`config.mk`:
```
export PLATFORM = asap7
export DESIGN_NAME = cdc_fifo_unpacker_flat
export DESIGN_NICKNAME = d
export VERILOG_FILES = /design/src/rtl/cdc_fifo_unpacker_if.sv /design/src/rtl/cdc_fifo_unpacker.sv /design/src/flat_wrapper.sv
export SDC_FILE = /design/constraint.sdc
export NUM_CORES = 1
export LEC_CHECK = 0
export ABC_AREA = 1
export BUFFER_PORTS_ARGS = -buffer_cell BUFx2_ASAP7_75t_R
export CORE_ASPECT_RATIO = 1.5
export CORE_UTILIZATION = 55
export CORNER = TC
export DETAILED_ROUTE_END_ITERATION = 8
export GPL_ROUTABILITY_DRIVEN = 0
export PLACE_DENSITY_LB_ADDON = 0.2
export RECOVER_POWER = 100
export SLEW_MARGIN = 15
export SYNTH_ARGS = -nofsm -noshare
export SYNTH_HDL_FRONTEND = slang
export SYNTH_SLANG_ARGS = --single-unit
```
`constraint.sdc`:
```
# times in ps, capacitances in fF
create_clock -name clk -period 674 [get_ports clk]
set_input_delay 202.2 -clock clk [delete_from_list [all_inputs] [get_ports clk]]
set_output_delay 202.2 -clock clk [all_outputs]
set_load 1 [all_outputs]
```
`src/rtl/cdc_fifo_unpacker_if.sv`:
```
`default_nettype none
// ============================================================================
//  Module      : cdc_fifo_unpacker_if
//  Description : Bundle of the FIFO peek/dequeue signals and the narrow
//                valid/ready chunk stream handled by cdc_fifo_unpacker.
//                master : the unpacker (consumes FIFO words, drives chunks)
//                slave  : the environment (FIFO peek side + stream sink)
//  Signals     : DataValid_In, DataIn  - FIFO peek word and its valid
//                Deq                   - dequeue pulse back to the FIFO
//                OutValid, OutReady    - chunk stream handshake
//                OutData, OutLast      - chunk payload, last-of-word flag
//                WordCount             - words dequeued, modulo 2^16
//  Revision    : 1.0 - initial release
// ============================================================================
interface cdc_fifo_unpacker_if #(
    parameter int DataWidth = 32,
    parameter int OutWidth  = 8
);
    logic                 DataValid_In;
    logic [DataWidth-1:0] DataIn;
    logic                 Deq;
    logic                 OutValid;
    logic                 OutReady;
    logic [OutWidth-1:0]  OutData;
    logic                 OutLast;
    logic [15:0]          WordCount;

    modport master (
        input  DataValid_In, DataIn, OutReady,
        output Deq, OutValid, OutData, OutLast, WordCount
    );

    modport slave (
        output DataValid_In, DataIn, OutReady,
        input  Deq, OutValid, OutData, OutLast, WordCount
    );
endinterface
`default_nettype wire

```
`src/rtl/cdc_fifo_unpacker.sv`:
```
`default_nettype none
// ============================================================================
//  Module      : cdc_fifo_unpacker
//  Description : Receiver-domain consumer of the CDC FIFO peek/dequeue port.
//                Each FIFO word is split into DataWidth/OutWidth chunks and
//                emitted on a valid/ready stream, LSB- or MSB-chunk first.
//                The next word is loaded on the same edge that accepts the
//                last chunk, so a continuously ready sink sees no bubbles.
//  Ports       : clk  - receiver clock
//                rst  - asynchronous active-high reset
//                bus  - cdc_fifo_unpacker_if.master (FIFO peek + chunk stream)
//  Revision    : 1.0 - initial release
// ============================================================================
module cdc_fifo_unpacker #(
    parameter int DataWidth = 32,
    parameter int OutWidth  = 8,
    parameter int LsbFirst  = 1
) (
    input  wire logic            clk,
    input  wire logic            rst,
    cdc_fifo_unpacker_if.master  bus
);
    localparam int c_N     = DataWidth / OutWidth;
    localparam int c_IDX_W = (c_N > 1) ? $clog2(c_N) : 1;
    localparam logic [c_IDX_W-1:0] c_LAST_IDX = c_IDX_W'(c_N - 1);

    typedef enum logic [0:0] {
        EMPTY = 1'b0,
        DRAIN = 1'b1
    } state_t;

    state_t               r_state;
    state_t               w_nextState;
    logic [DataWidth-1:0] r_heldWord;
    logic [c_IDX_W-1:0]   r_chunkIdx;
    logic [15:0]          r_wordCount;

    logic                 w_valid;
    logic                 w_last;
    logic                 w_accept;
    logic                 w_deq;
    logic [c_IDX_W-1:0]   w_sel;
    logic [OutWidth-1:0]  w_outData;

    // State register
    always_ff @(posedge clk or posedge rst) begin
        if (rst) begin
            r_state <= EMPTY;
        end else begin
            r_state <= w_nextState;
        end
    end

    // Next state and handshake outputs. Deq is gated by rst so the FIFO is
    // never popped while this block is held in reset.
    always_comb begin
        w_valid     = (r_state == DRAIN);
        w_last      = w_valid && (r_chunkIdx == c_LAST_IDX);
        w_accept    = w_valid && bus.OutReady;
        w_deq       = !rst && bus.DataValid_In &&
                      ((r_state == EMPTY) || (w_accept && w_last));
        w_nextState = r_state;
        if (w_deq) begin
            // A load on the last-chunk accept keeps the stream in DRAIN.
            w_nextState = DRAIN;
        end else if (w_accept && w_last) begin
            w_nextState = EMPTY;
        end
    end

    // Held word, chunk index and dequeue counter
    always_ff @(posedge clk or posedge rst) begin
        if (rst) begin
            r_heldWord  <= '0;
            r_chunkIdx  <= '0;
            r_wordCount <= '0;
        end else if (w_deq) begin
            r_heldWord  <= bus.DataIn;
            r_chunkIdx  <= '0;
            r_wordCount <= r_wordCount + 16'd1;
        end else if (w_accept && !w_last) begin
            r_chunkIdx  <= r_chunkIdx + c_IDX_W'(1);
        end
    end

    // Physical chunk position: MSB-first walks the word from the top down.
    always_comb begin
        if (LsbFirst != 0) begin
            w_sel = r_chunkIdx;
        end else begin
            w_sel = c_LAST_IDX - r_chunkIdx;
        end
    end

    always_comb begin
        w_outData = '0;
        for (int i = 0; i < c_N; i++) begin
            if (w_sel == c_IDX_W'(i)) begin
                w_outData = r_heldWord[i*OutWidth +: OutWidth];
            end
        end
    end

    assign bus.Deq       = w_deq;
    assign bus.OutValid  = w_valid;
    assign bus.OutLast   = w_last;
    assign bus.OutData   = w_outData;
    assign bus.WordCount = r_wordCount;

endmodule
`default_nettype wire

```
`src/flat_wrapper.sv`:
```
// flat-port wrapper written by rule: the top's interface ports become plain ports
module cdc_fifo_unpacker_flat 
#(
    parameter int DataWidth = 32,
    parameter int OutWidth  = 8,
    parameter int LsbFirst  = 1
)
  (clk, rst, bus_DataValid_In, bus_DataIn, bus_OutReady, bus_Deq, bus_OutValid, bus_OutData, bus_OutLast, bus_WordCount);
  cdc_fifo_unpacker_if #(.DataWidth(DataWidth), .OutWidth(OutWidth)) bus_i ();
  input  wire logic clk;
  input  wire logic rst;
  input wire logic [$bits(bus_i.DataValid_In)-1:0] bus_DataValid_In;
  input wire logic [$bits(bus_i.DataIn)-1:0] bus_DataIn;
  input wire logic [$bits(bus_i.OutReady)-1:0] bus_OutReady;
  output wire logic [$bits(bus_i.Deq)-1:0] bus_Deq;
  output wire logic [$bits(bus_i.OutValid)-1:0] bus_OutValid;
  output wire logic [$bits(bus_i.OutData)-1:0] bus_OutData;
  output wire logic [$bits(bus_i.OutLast)-1:0] bus_OutLast;
  output wire logic [$bits(bus_i.WordCount)-1:0] bus_WordCount;
  assign bus_i.DataValid_In = bus_DataValid_In;
  assign bus_i.DataIn = bus_DataIn;
  assign bus_i.OutReady = bus_OutReady;
  assign bus_Deq = bus_i.Deq;
  assign bus_OutValid = bus_i.OutValid;
  assign bus_OutData = bus_i.OutData;
  assign bus_OutLast = bus_i.OutLast;
  assign bus_WordCount = bus_i.WordCount;
  cdc_fifo_unpacker #(.DataWidth(DataWidth), .OutWidth(OutWidth), .LsbFirst(LsbFirst)) u_core (.clk(clk), .rst(rst), .bus(bus_i));
endmodule
```
`asap7_excerpts/config.mk`:
```
# Excerpt of asap7/config.mk
# The design's config.mk overrides what is set with ?=.
export DONT_USE_CELLS          = *x1p*_ASAP7* *xp*_ASAP7*
export DONT_USE_CELLS          += SDF* ICG*
export MIN_ROUTING_LAYER       ?= M2
export MIN_CLK_ROUTING_LAYER   ?= M4
export MAX_ROUTING_LAYER       ?= M7
```
`asap7_excerpts/tech.lef`:
```
# Excerpt of asap7/lef/asap7_tech_1x_201209.lef
LAYER M2
  TYPE ROUTING ;
  DIRECTION HORIZONTAL ;
  WIDTH 0.018 ;
  PITCH 0.045 0.036 ;
END M2
LAYER M3
  TYPE ROUTING ;
  DIRECTION VERTICAL ;
  PITCH 0.036 ;
  WIDTH 0.018 ;
END M3
LAYER M4
  TYPE ROUTING ;
  DIRECTION HORIZONTAL ;
  PITCH 0.048 ;
  WIDTH 0.024 ;
END M4
LAYER M5
  TYPE ROUTING ;
  DIRECTION VERTICAL ;
  PITCH 0.048 ;
  WIDTH 0.024 ;
END M5
LAYER M6
  TYPE ROUTING ;
  DIRECTION HORIZONTAL ;
  PITCH 0.064 ;
  WIDTH 0.032 ;
END M6
LAYER M7
  TYPE ROUTING ;
  DIRECTION VERTICAL ;
  PITCH 0.064 ;
  WIDTH 0.032 ;
  TYPE ROUTING ;
  DIRECTION VERTICAL ;
END M7
# Excerpt of asap7/lef/asap7sc7p5t_28_R_1x_220121a.lef
SITE asap7sc7p5t
  CLASS CORE ;
  SIZE 0.054 BY 0.270 ;
END asap7sc7p5t
```
`asap7_excerpts/setRC.tcl`:
```
# Excerpt of asap7/setRC.tcl
# Resistance in kohm and capacitance in fF, per um of wire. Final timing uses extracted values instead.
set_layer_rc -layer M2 -resistance 4.62311E-02 -capacitance 1.84542E-01
set_layer_rc -layer M3 -resistance 3.63251E-02 -capacitance 1.53955E-01
set_layer_rc -layer M4 -resistance 2.03083E-02 -capacitance 1.89434E-01
set_layer_rc -layer M5 -resistance 1.93005E-02 -capacitance 1.71593E-01
set_layer_rc -layer M6 -resistance 1.18619E-02 -capacitance 1.76146E-01
set_layer_rc -layer M7 -resistance 1.25311E-02 -capacitance 1.47030E-01
set_wire_rc -signal -resistance 3.23151E-02 -capacitance 1.73323E-01
set_wire_rc -clock -resistance 5.13971E-02 -capacitance 1.44549E-01
```
`asap7_excerpts/cells.lib`:
```
/* Excerpt of the cell library that the flow read, with its values unchanged. Cells: for some kinds
   of gate, the type with the most instances after synthesis of run 1. It also covers part of the
   worst setup path after layout of run 1. Delay tables are given for some arcs of that path, cut to
   the rows and columns near its slews and loads. Of an arc's conditions, only those that set its
   delay on the path are kept. Further tables are examples, with their first few index points only.
   Units and nominal conditions, the same in each file, are given once. Other cells, attributes and
   tables are omitted. */
/* asap7/lib/NLDM/asap7sc7p5t_AO_RVT_TT_nldm_211120.lib.gz */
library (asap7sc7p5t_AO_RVT_TT_nldm_211120) {
  delay_model : table_lookup;
  capacitive_load_unit (1,ff);
  leakage_power_unit : "1pW";
  time_unit : "1ps";
  voltage_unit : "1V";
  nom_temperature : 25;
  nom_voltage : 0.7;
  operating_conditions (PVT_0P7V_25C) {
    process : 1;
    temperature : 25;
    voltage : 0.7;
  }
  lu_table_template (delay_template_7x7_x1) {
    variable_1 : input_net_transition;
    variable_2 : total_output_net_capacitance;
  }
  cell (AO21x1_ASAP7_75t_R) {
    area : 0.08748;
    leakage_power () {
      value : 121.333;
    }
    pin (Y) {
      direction : output;
      function : "(A1 * A2) + (B)";
    }
    pin (A1) {
      direction : input;
      capacitance : 0.556025;
    }
    pin (A2) {
      direction : input;
      capacitance : 0.57002;
    }
    pin (B) {
      direction : input;
      capacitance : 0.570737;
    }
  }
  cell (AOI22x1_ASAP7_75t_R) {
    area : 0.1458;
    pin (Y) {
      direction : output;
      function : "(!A1 * !B1) + (!A1 * !B2) + (!A2 * !B1) + (!A2 * !B2)";
      timing () {
        related_pin : "A2";
        timing_sense : negative_unate;
        timing_type : combinational;
        when : "(A1 * !B1 * B2)";
        cell_fall (delay_template_7x7_x1) {
          index_1 ("5, 10, 20, 40");
          index_2 ("0.72, 1.44, 2.88");
          values ( \
            "8.11126, 10.2466, 14.4667", \
            "9.60093, 11.8337, 16.0392", \
            "12.1811, 14.8723, 19.2558", \
            "15.5857, 19.1653, 25.1146" \
          );
        }
      }
    }
    pin (A1) {
      direction : input;
      capacitance : 1.07125;
    }
    pin (A2) {
      direction : input;
      capacitance : 1.20547;
    }
    pin (B1) {
      direction : input;
      capacitance : 0.977455;
    }
    pin (B2) {
      direction : input;
      capacitance : 1.12135;
    }
  }
}
/* asap7/lib/NLDM/asap7sc7p5t_INVBUF_RVT_TT_nldm_220122.lib.gz */
library (asap7sc7p5t_INVBUF_RVT_TT_nldm_211120) {
  lu_table_template (delay_template_7x7_x1) {
    variable_1 : input_net_transition;
    variable_2 : total_output_net_capacitance;
  }
  cell (BUFx2_ASAP7_75t_R) {
    area : 0.0729;
    pin (Y) {
      direction : output;
      function : "A";
      timing () {
        related_pin : "A";
        timing_sense : positive_unate;
        timing_type : combinational;
        cell_fall (delay_template_7x7_x1) {
          index_1 ("20, 40");
          index_2 ("1.44, 2.88");
          values ( \
            "23.8343, 26.8191", \
            "30.2713, 33.4216" \
          );
        }
      }
    }
    pin (A) {
      direction : input;
      capacitance : 0.534279;
    }
  }
  cell (INVx1_ASAP7_75t_R) {
    area : 0.04374;
    leakage_power () {
      value : 51.1588;
    }
    pin (Y) {
      direction : output;
      function : "!A";
      timing () {
        related_pin : "A";
        timing_sense : negative_unate;
        timing_type : combinational;
        cell_rise (delay_template_7x7_x1) {
          index_1 ("80, 160");
          index_2 ("2.88, 5.76");
          values ( \
            "38.7407, 54.3196", \
            "53.061, 74.7708" \
          );
        }
      }
    }
    pin (A) {
      direction : input;
      capacitance : 0.619928;
    }
  }
}
/* asap7/lib/NLDM/asap7sc7p5t_OA_RVT_TT_nldm_211120.lib.gz */
library (asap7sc7p5t_OA_RVT_TT_nldm_211120) {
  lu_table_template (delay_template_7x7_x1) {
    variable_1 : input_net_transition;
    variable_2 : total_output_net_capacitance;
  }
  cell (OA21x2_ASAP7_75t_R) {
    area : 0.10206;
    pin (Y) {
      direction : output;
      function : "(A1 * B) + (A2 * B)";
      timing () {
        related_pin : "B";
        timing_sense : positive_unate;
        timing_type : combinational;
        when : "(A1 * !A2)";
        cell_rise (delay_template_7x7_x1) {
          index_1 ("40, 80");
          index_2 ("1.44, 2.88");
          values ( \
            "29.2952, 33.0099", \
            "35.3927, 39.2085" \
          );
        }
      }
    }
    pin (A1) {
      direction : input;
      capacitance : 0.554684;
    }
    pin (A2) {
      direction : input;
      capacitance : 0.584891;
    }
    pin (B) {
      direction : input;
      capacitance : 0.572654;
    }
  }
}
/* asap7/lib/NLDM/asap7sc7p5t_SEQ_RVT_TT_nldm_220123.lib */
library (asap7sc7p5t_SEQ_RVT_TT_nldm_220123) {
  lu_table_template (delay_template_7x7) {
    variable_1 : input_net_transition;
    variable_2 : total_output_net_capacitance;
  }
  power_lut_template (passive_power_template_7x1) {
    variable_1 : input_transition_time;
  }
  cell (DFFASRHQNx1_ASAP7_75t_R) {
    area : 0.37908;
    leakage_power () {
      value : 288.555;
    }
    pin (QN) {
      direction : output;
      function : "IQN";
      timing () {
        related_pin : "CLK";
        timing_sense : non_unate;
        timing_type : rising_edge;
        cell_rise (delay_template_7x7) {
          index_1 ("40, 80");
          index_2 ("5.76, 11.52, 23.04");
          values ( \
            "89.7751, 114.05, 160.054", \
            "97.6775, 121.97, 167.944" \
          );
        }
      }
    }
    pin (CLK) {
      direction : input;
      capacitance : 0.462899;
      internal_power () {
        when : "(!D * !RESETN * !SETN * !QN)";
        rise_power (passive_power_template_7x1) {
          index_1 ("5, 10, 20");
          values ( \
            "0.267014, 0.264108, 0.259228" \
          );
        }
      }
    }
    pin (D) {
      direction : input;
      capacitance : 0.561679;
    }
    pin (RESETN) {
      direction : input;
      capacitance : 0.73979;
    }
    pin (SETN) {
      direction : input;
      capacitance : 1.07945;
    }
    ff (IQN,IQNN) {
      clear : "!SETN";
      clocked_on : "CLK";
      next_state : "!D";
      preset : "!RESETN";
    }
  }
}
/* asap7/lib/NLDM/asap7sc7p5t_SIMPLE_RVT_TT_nldm_211120.lib.gz */
library (asap7sc7p5t_SIMPLE_RVT_TT_nldm_211120) {
  lu_table_template (delay_template_7x7_x1) {
    variable_1 : input_net_transition;
    variable_2 : total_output_net_capacitance;
  }
  cell (NOR2x1_ASAP7_75t_R) {
    area : 0.08748;
    leakage_power () {
      value : 82.0628;
    }
    pin (Y) {
      direction : output;
      function : "(!A * !B)";
      timing () {
        related_pin : "B";
        timing_sense : negative_unate;
        timing_type : combinational;
        cell_fall (delay_template_7x7_x1) {
          index_1 ("80, 160");
          index_2 ("5.76, 11.52, 23.04, 46.08");
          values ( \
            "48.7026, 69.7167, 107.044, 181.205", \
            "66.0905, 94.0984, 135.964, 210.14" \
          );
        }
      }
    }
    pin (A) {
      direction : input;
      capacitance : 1.00136;
    }
    pin (B) {
      direction : input;
      capacitance : 1.01718;
    }
  }
}
```
# Cells and area after synthesis of run 1, for the excerpt's cell types
# synth_cells_by_type
cell	n	total_area_um2
NOR2x1	54	4.724
DFFASRHQNx1	51	19.333
AO21x1	34	2.974
INVx1	28	1.225
OA21x2	16	1.633
AOI22x1	6	0.875
BUFx2	6	0.437
other types (17)	72	8.252
total	267	39.453

# Worst setup path after layout of run 1, arc by arc
# With extracted wires. A load is pins plus wire; the timer also models wire resistance, so a delay can differ from the table's value at that load.
# layout_launch
kind	reg2out
launch_clock_arrival_ps	57.0
# layout_path_arcs
cell	pins	edge_in_out	input_wire_delay_ps	in_slew_ps	fanout	load_cap_fF	arc_delay_ps
DFFASRHQNx1	CLK->QN	rise->rise	0.0	43.0	12	11.10	112.4
NOR2x1	B->Y	rise->fall	0.6	112.1	13	14.98	88.5
INVx1	A->Y	fall->rise	4.9	127.8	6	4.46	57.6
OA21x2	B->Y	rise->rise	0.6	72.2	1	1.44	34.2
AOI22x1	A2->Y	rise->fall	0.1	14.0	1	0.63	10.3
BUFx2	A->Y	fall->fall	0.0	36.6	1	1.12	28.5
# layout_capture
arrival_time_ps	394.8
t_required_ps	471.8
path_slack_ps	77.0

==> impl_metrics.ini, run 1 <==
[critical_path]
worstPathRequired_ps = 472
crit_path_end_kind = output port
timing.rr.end = u_core.bus.WordCount[6]
worstPathArrival_ps = 395
crit_path_start = u_core.r_chunkIdx[1]
rrSetupSlack_ps = 154
max_stage_delay_ps = 112
criticalPathCategory = flop to output port
cp_max_fo = 13
slowest_stage = DFFASRHQNx1
start_kind = flop
r2r_cells = 6
worstPathCellList = NOR2x1 > INVx1 > OA21x2 > AOI22x1 > BUFx2
r2r_start = u_core.r_chunkIdx[1]

[sta]
fmax_mhz = 1675
worst_slew_margin_rel = -0.3959
holdWs_ps = 62.96
rsz0062_at_grt = false
fin_setup_tns_ps = 0
fin_skew_ps = 6.070
timing.final.crit_share = 0.8858
final-setup-viol-count = 0
final.min_clock_period_ps = 597.0
hold_violations = 0
maxSlewViolCount = 127
worst_pin_slew_ps = 446.7

[synth]
ys_seq_area_frac = 0.4900
synth_compound_area_frac = 0.1789
synth_comb_area_leader = simple AND/OR/NAND/NOR gates
avgSynthCellArea_um2 = 0.1478
synthAdderAreaFrac = 0
syn_area_um2 = 39.45
ys_types = 24
ys_seq_elements = 51
synthSimpleGateAreaFrac = 0.2313
synthCells = 267
synth-xor-area-share = 0.03659
ys_warn_count = 1

[power_and_ir_drop]
power.share.sequential = 0.420
peakVddDrop_mv = 2.057
p_int_w = 0.0002529
power_w = 0.0004075
swShare = 0.3793
power.density_nw_per_um2 = 8481
switchingPower_w = 0.0001546
combPwrFrac = 0.469
pwr-share-clk = 0.111
leakagePower_nw = 30.40

[die]
die_w_um = 8.915
ioPinCount = 63
rows = 38
core-area_um2 = 70.36
die_y_um = 12.37
die_area_um2 = 110.3
start_util = 0.5607

[cts]
cts_root_buf = BUFx2
cts_hold_buf = 0
cts_resized = 0
clkTransAtPathRegs_ps = 43
ctsLongestPathBuffers = 2
cts_buffers = 5
cts_tree = done
clk_latency_ps = 57
postCtsSetupRepairBufs = 0
h-tree-depth = 2
clkSinkCount = 51

[route]
viasPerCell = 5.739
final_antenna_net_count = 0
firstDrtPassIters = 4
vias = 2594
drc_errors = 0
first_iter_violations = 58
finalWirelength_um = 718
wl_per_cell_um = 1.588

[finish]
multi_input_area_um2 = 17.57
drive_above_1_share = 0.2633
final_area_um2 = 48.04
final_util = 0.6828
diodes = 0
regArea_um2 = 19.33
area_growth_pct = 21.77
finalNetCount = 412
fillers = 413

[min_path]
hp-class = flop to flop
hold_depth = 1
hp-start = u_core.bus.WordCount[1]
whs_endpoint = u_core.bus.WordCount[1]

[global_route]
grtUsagem2 = 0.1615
top_usage_layer = M3
grt_max_degree = 75
grt_pass1_vias = 2557
overflow = 0
gr-usage-m3 = 0.1807
grt_pass1_wl_um = 1163
grt_use_total = 0.08297
use_m4 = 0.02990

[placement]
hpwl_um = 552.1
dpl_cell_area_um2 = 47.46
io_buffers = 62

[outcome]
status = complete, but fails checks
violations = max-capacitance violations, max-slew violations

[job]
maxCapViolCount = 1
[critical path: cells and delay by family (launching register included)]
family | cells | cell delay [ps]
flops | 1 | 112
simple gates | 1 | 89
buf+inv | 2 | 86
compound gates | 2 | 44
[how the worst max path moves through the flow]
stage | endpoint | slack, ps | depth (start not counted)
after floorplan | bus_Deq | 150 | 6
after global placement | bus_Deq | 155 | 6
after detailed placement | bus_Deq | 154 | 6
after CTS | bus_OutData[6] | 116 | 5
after global routing | bus_OutData[6] | 62 | 5
final | bus_OutData[6] | 77 | 5
[layout make-up]
class | count | share of cell area
multi-input cells | 174 | 0.3657
well taps | 76 | 0.04613
inverters | 29 | 0.02640
tie cells | 51 | 0.04643
repair buffers | 64 | 0.09742
clock buffers | 7 | 0.01548
flip-flops and latches | 51 | 0.4024
[synthesized netlist by cell type (all sizes together)]
library cell / count / area share
BUF: 12 / 0.030
AND4: 1 / 0.0026
AOI22: 6 / 0.022
AND2: 3 / 0.0067
OAI22: 2 / 0.0074
NOR3: 1 / 0.0041
AO21: 34 / 0.075
TIEHI: 1 / 0.0011
AND3: 1 / 0.0022
INV: 29 / 0.033
OAI21: 2 / 0.0059
AOI21: 9 / 0.027
NAND2: 20 / 0.044
DFFASRHQN: 51 / 0.49
NAND3: 8 / 0.033
NOR2: 55 / 0.12
XOR2: 9 / 0.037
OR3: 7 / 0.016
OA21: 16 / 0.041
[sequential cells by signal (all words and copies together) (netlist names)]
name,cells
u_core.r_heldWord,32
u_core.bus.WordCount,16
u_core.bus.OutValid,1
u_core.r_chunkIdx,2
[power groups by stage]
stage	Clock, W	Sequential [W]	Combinational, W
6_report	0.0000452	0.000171	0.000191
5_1_grt	0.0000488	0.000173	0.000201
4_1_cts	0.0000461	0.000171	0.000192
3_5_place_dp	0	0.000175	0.000191
3_3_place_gp	0	0.000174	0.000189
2_1_floorplan	0	0.000168	0.000159
[metrics by stage]
stage               setup slack, ps  instances
finish                        77.00        452
global route                  61.71        452
CTS                           116.2        452
detailed placement            154.3        445
global placement              155.0        445
floorplan                     149.5        317
[cells in the final DEF (no fill, tap or decap), drive strengths merged]
cell type,count
AND2,3
AND3,1
AND4,1
AO21,34
AOI21,9
AOI22,6
BUF,71
DFFASRHQN,51
INV,29
NAND2,20
NAND3,8
NOR2,55
NOR3,1
OA21,16
OAI21,2
OAI22,2
OR3,7
TIEHI,51
XOR2,9
[per-layer routing]
| layer | part of all wire | wire, um |
|---|---|---|
| M2 | 0.32 | 232 |
| M5 | 0.053 | 38 |
| M4 | 0.082 | 59 |
| M3 | 0.54 | 386 |
| M6 | 0 | 0 |
| M7 | 0 | 0 |
[cells by family after synthesis]
kind of cell    count (synthesis)
flops                          51
xor+xnor                        9
compound gates                 69
other cells                     1
simple gates                   96
buf+inv                        41
No activity file was read; power rests on OpenSTA's default activity.
==> run 2: changes to the inputs <==
- PLACE_DENSITY: default -> 0.81
- PLACE_DENSITY_LB_ADDON: 0.2 -> default
==> impl_metrics.ini, run 2 (synthesis results as in run 1) <==
[critical_path]
max_stage_delay_ps = 129
r2r_cells = 7
start_kind = flop
crit_family = flip-flops
crit_path_end_kind = output port
cp_max_fo = 16
worstPathRequired_ps = 472
worstPathCellList = NOR2x2 > INVx1 > OA21x2 > AOI22x1 > BUFx2
slowest_stage = DFFASRHQNx1
timing.rr.end = u_core.bus.WordCount[9]
rrSetupSlack_ps = 169
worstPathArrival_ps = 379
criticalPathCategory = flop to output port
critPathBufInv = 2
r2r_start = u_core.r_chunkIdx[0]

[die]
core-area_um2 = 70.36
die_y_um = 12.37
die_area_um2 = 110.3
die_w_um = 8.915
start_util = 0.5607
rows = 38
ioPinCount = 63

[cts]
clkTransAtPathRegs_ps = 46
postCtsSetupRepairBufs = 0
cts_buffers = 5
cts_hold_buf = 0
h-tree-depth = 2
ctsLongestPathBuffers = 2
clk_latency_ps = 58
cts_root_buf = BUFx2
clkSinkCount = 51
cts_tree = done
cts_resized = 0

[job]
maxCapViolCount = 0

[global_route]
grt_pass1_vias = 2553
grt_pass1_wl_um = 1186
grt_use_total = 0.08555
grt_max_degree = 75
overflow = 0

[outcome]
status = complete, but fails checks
violations = max-slew violations

[sta]
fin_setup_tns_ps = 0
worst_slew_margin_rel = -0.4009
timing.final.crit_share = 0.8624
holdWs_ps = 62.41
final.min_clock_period_ps = 581.3
worst_pin_slew_ps = 448.3
fin_skew_ps = 7.042
finalWorstSetupSlack_ps = 92.73
final-setup-viol-count = 0
maxSlewViolCount = 127
hold_violations = 0
fmax_mhz = 1720
rsz0062_at_grt = false

[min_path]
hold_depth = 1
whs_endpoint = u_core.bus.WordCount[1]
hp-class = flop to flop
hp-start = u_core.bus.WordCount[1]

[route]
finalWirelength_um = 726
vias = 2611
wl_per_cell_um = 1.610
firstDrtPassIters = 3
drc_errors = 0
first_iter_violations = 76
final_antenna_net_count = 0
viasPerCell = 5.789

[finish]
largest_register_ffs = 32
final_cells = 451
diodes = 0
drive_above_1_share = 0.2640
mostFrequentLayoutCells = BUFx2 (68), NOR2x1 (54), DFFASRHQNx1 (51), TIEHIx1 (51), AO21x1 (34)
final_common_cell = BUFx2
area_growth_pct = 21.14
finalNetCount = 411
regMostFlops = u_core.r_heldWord
final_util = 0.6792

[power_and_ir_drop]
peakVddDrop_mv = 2.404
leakagePower_nw = 29.98
power.density_nw_per_um2 = 8330

[placement]
io_buffers = 62
dp_slack_ps = 154.3
hpwl_um = 551
placedCellCount = 444
[run 2: cell types whose count changed in the layout (fill, tap and decap cells not counted)]
cell,delta
INVx3,+1
BUFx10,-1
INVx4,+1
BUFx3,-1
NOR2x1,-1
NOR2x2,+1
BUFx8,-1
[run 2: worst max-delay path by stage]
stage	start	depth (start not counted)	to	slack (ps)
floorplan	bus_DataValid_In	6	bus_Deq	150
CTS	u_core.r_chunkIdx[0]	5	bus_OutData[6]	92
global route	u_core.r_chunkIdx[0]	5	bus_OutData[6]	75
global placement	bus_DataValid_In	6	bus_Deq	155
detailed placement	bus_DataValid_In	6	bus_Deq	154
finish	u_core.r_chunkIdx[0]	5	bus_OutData[6]	93
[run 2: where the power goes]
part            total, W  switching [W]  internal [W]
Combinational   0.000184      0.0000872     0.0000972
Sequential      0.000177      0.0000404      0.000136
Clock          0.0000373      0.0000283    0.00000900
Total           0.000398       0.000156      0.000242
[run 2: metal layers]
layer  GRT usage  routed length, um  vias to the layer above
M7             0                  0                        -
M6             0                  0                        0
M5       0.03624                 39                        0
M4       0.03179                 66                       35
M3        0.1816                386                      129
M2        0.1697                233                     1429
M1             -                  -                     1018
[run 2: layout make-up]
| class | instances | area [um^2] |
|---|---|---|
| fillers | 424 | 22.57 |
| well taps | 76 | 2.216 |
| inverters | 29 | 1.268 |
| flip-flops and latches | 51 | 19.33 |
| clock buffers | 5 | 0.3645 |
| clock inverters | 2 | 0.1604 |
| repair buffers | 63 | 4.593 |
| tie cells | 51 | 2.231 |
| multi-input cells | 174 | 17.63 |
[run 2: per-stage QoR]
step	power, W	cell area, um^2
after floorplan	0.0003263	41.64
after global placement	0.0003611	47.37
after detailed placement	0.0003642	47.37
after CTS	0.0003995	47.90
after global routing	0.0004145	47.79
final	0.0003981	47.79
[run 2: worst register-to-register path, stage by stage (launching register included)]
cell         delay [ps]
DFFASRHQNx1         129
NOR2x2               73
NAND2x1              37
AOI21x1              19
BUFx2               129
NAND3x1              69
INVx1                20
NOR2x1               14
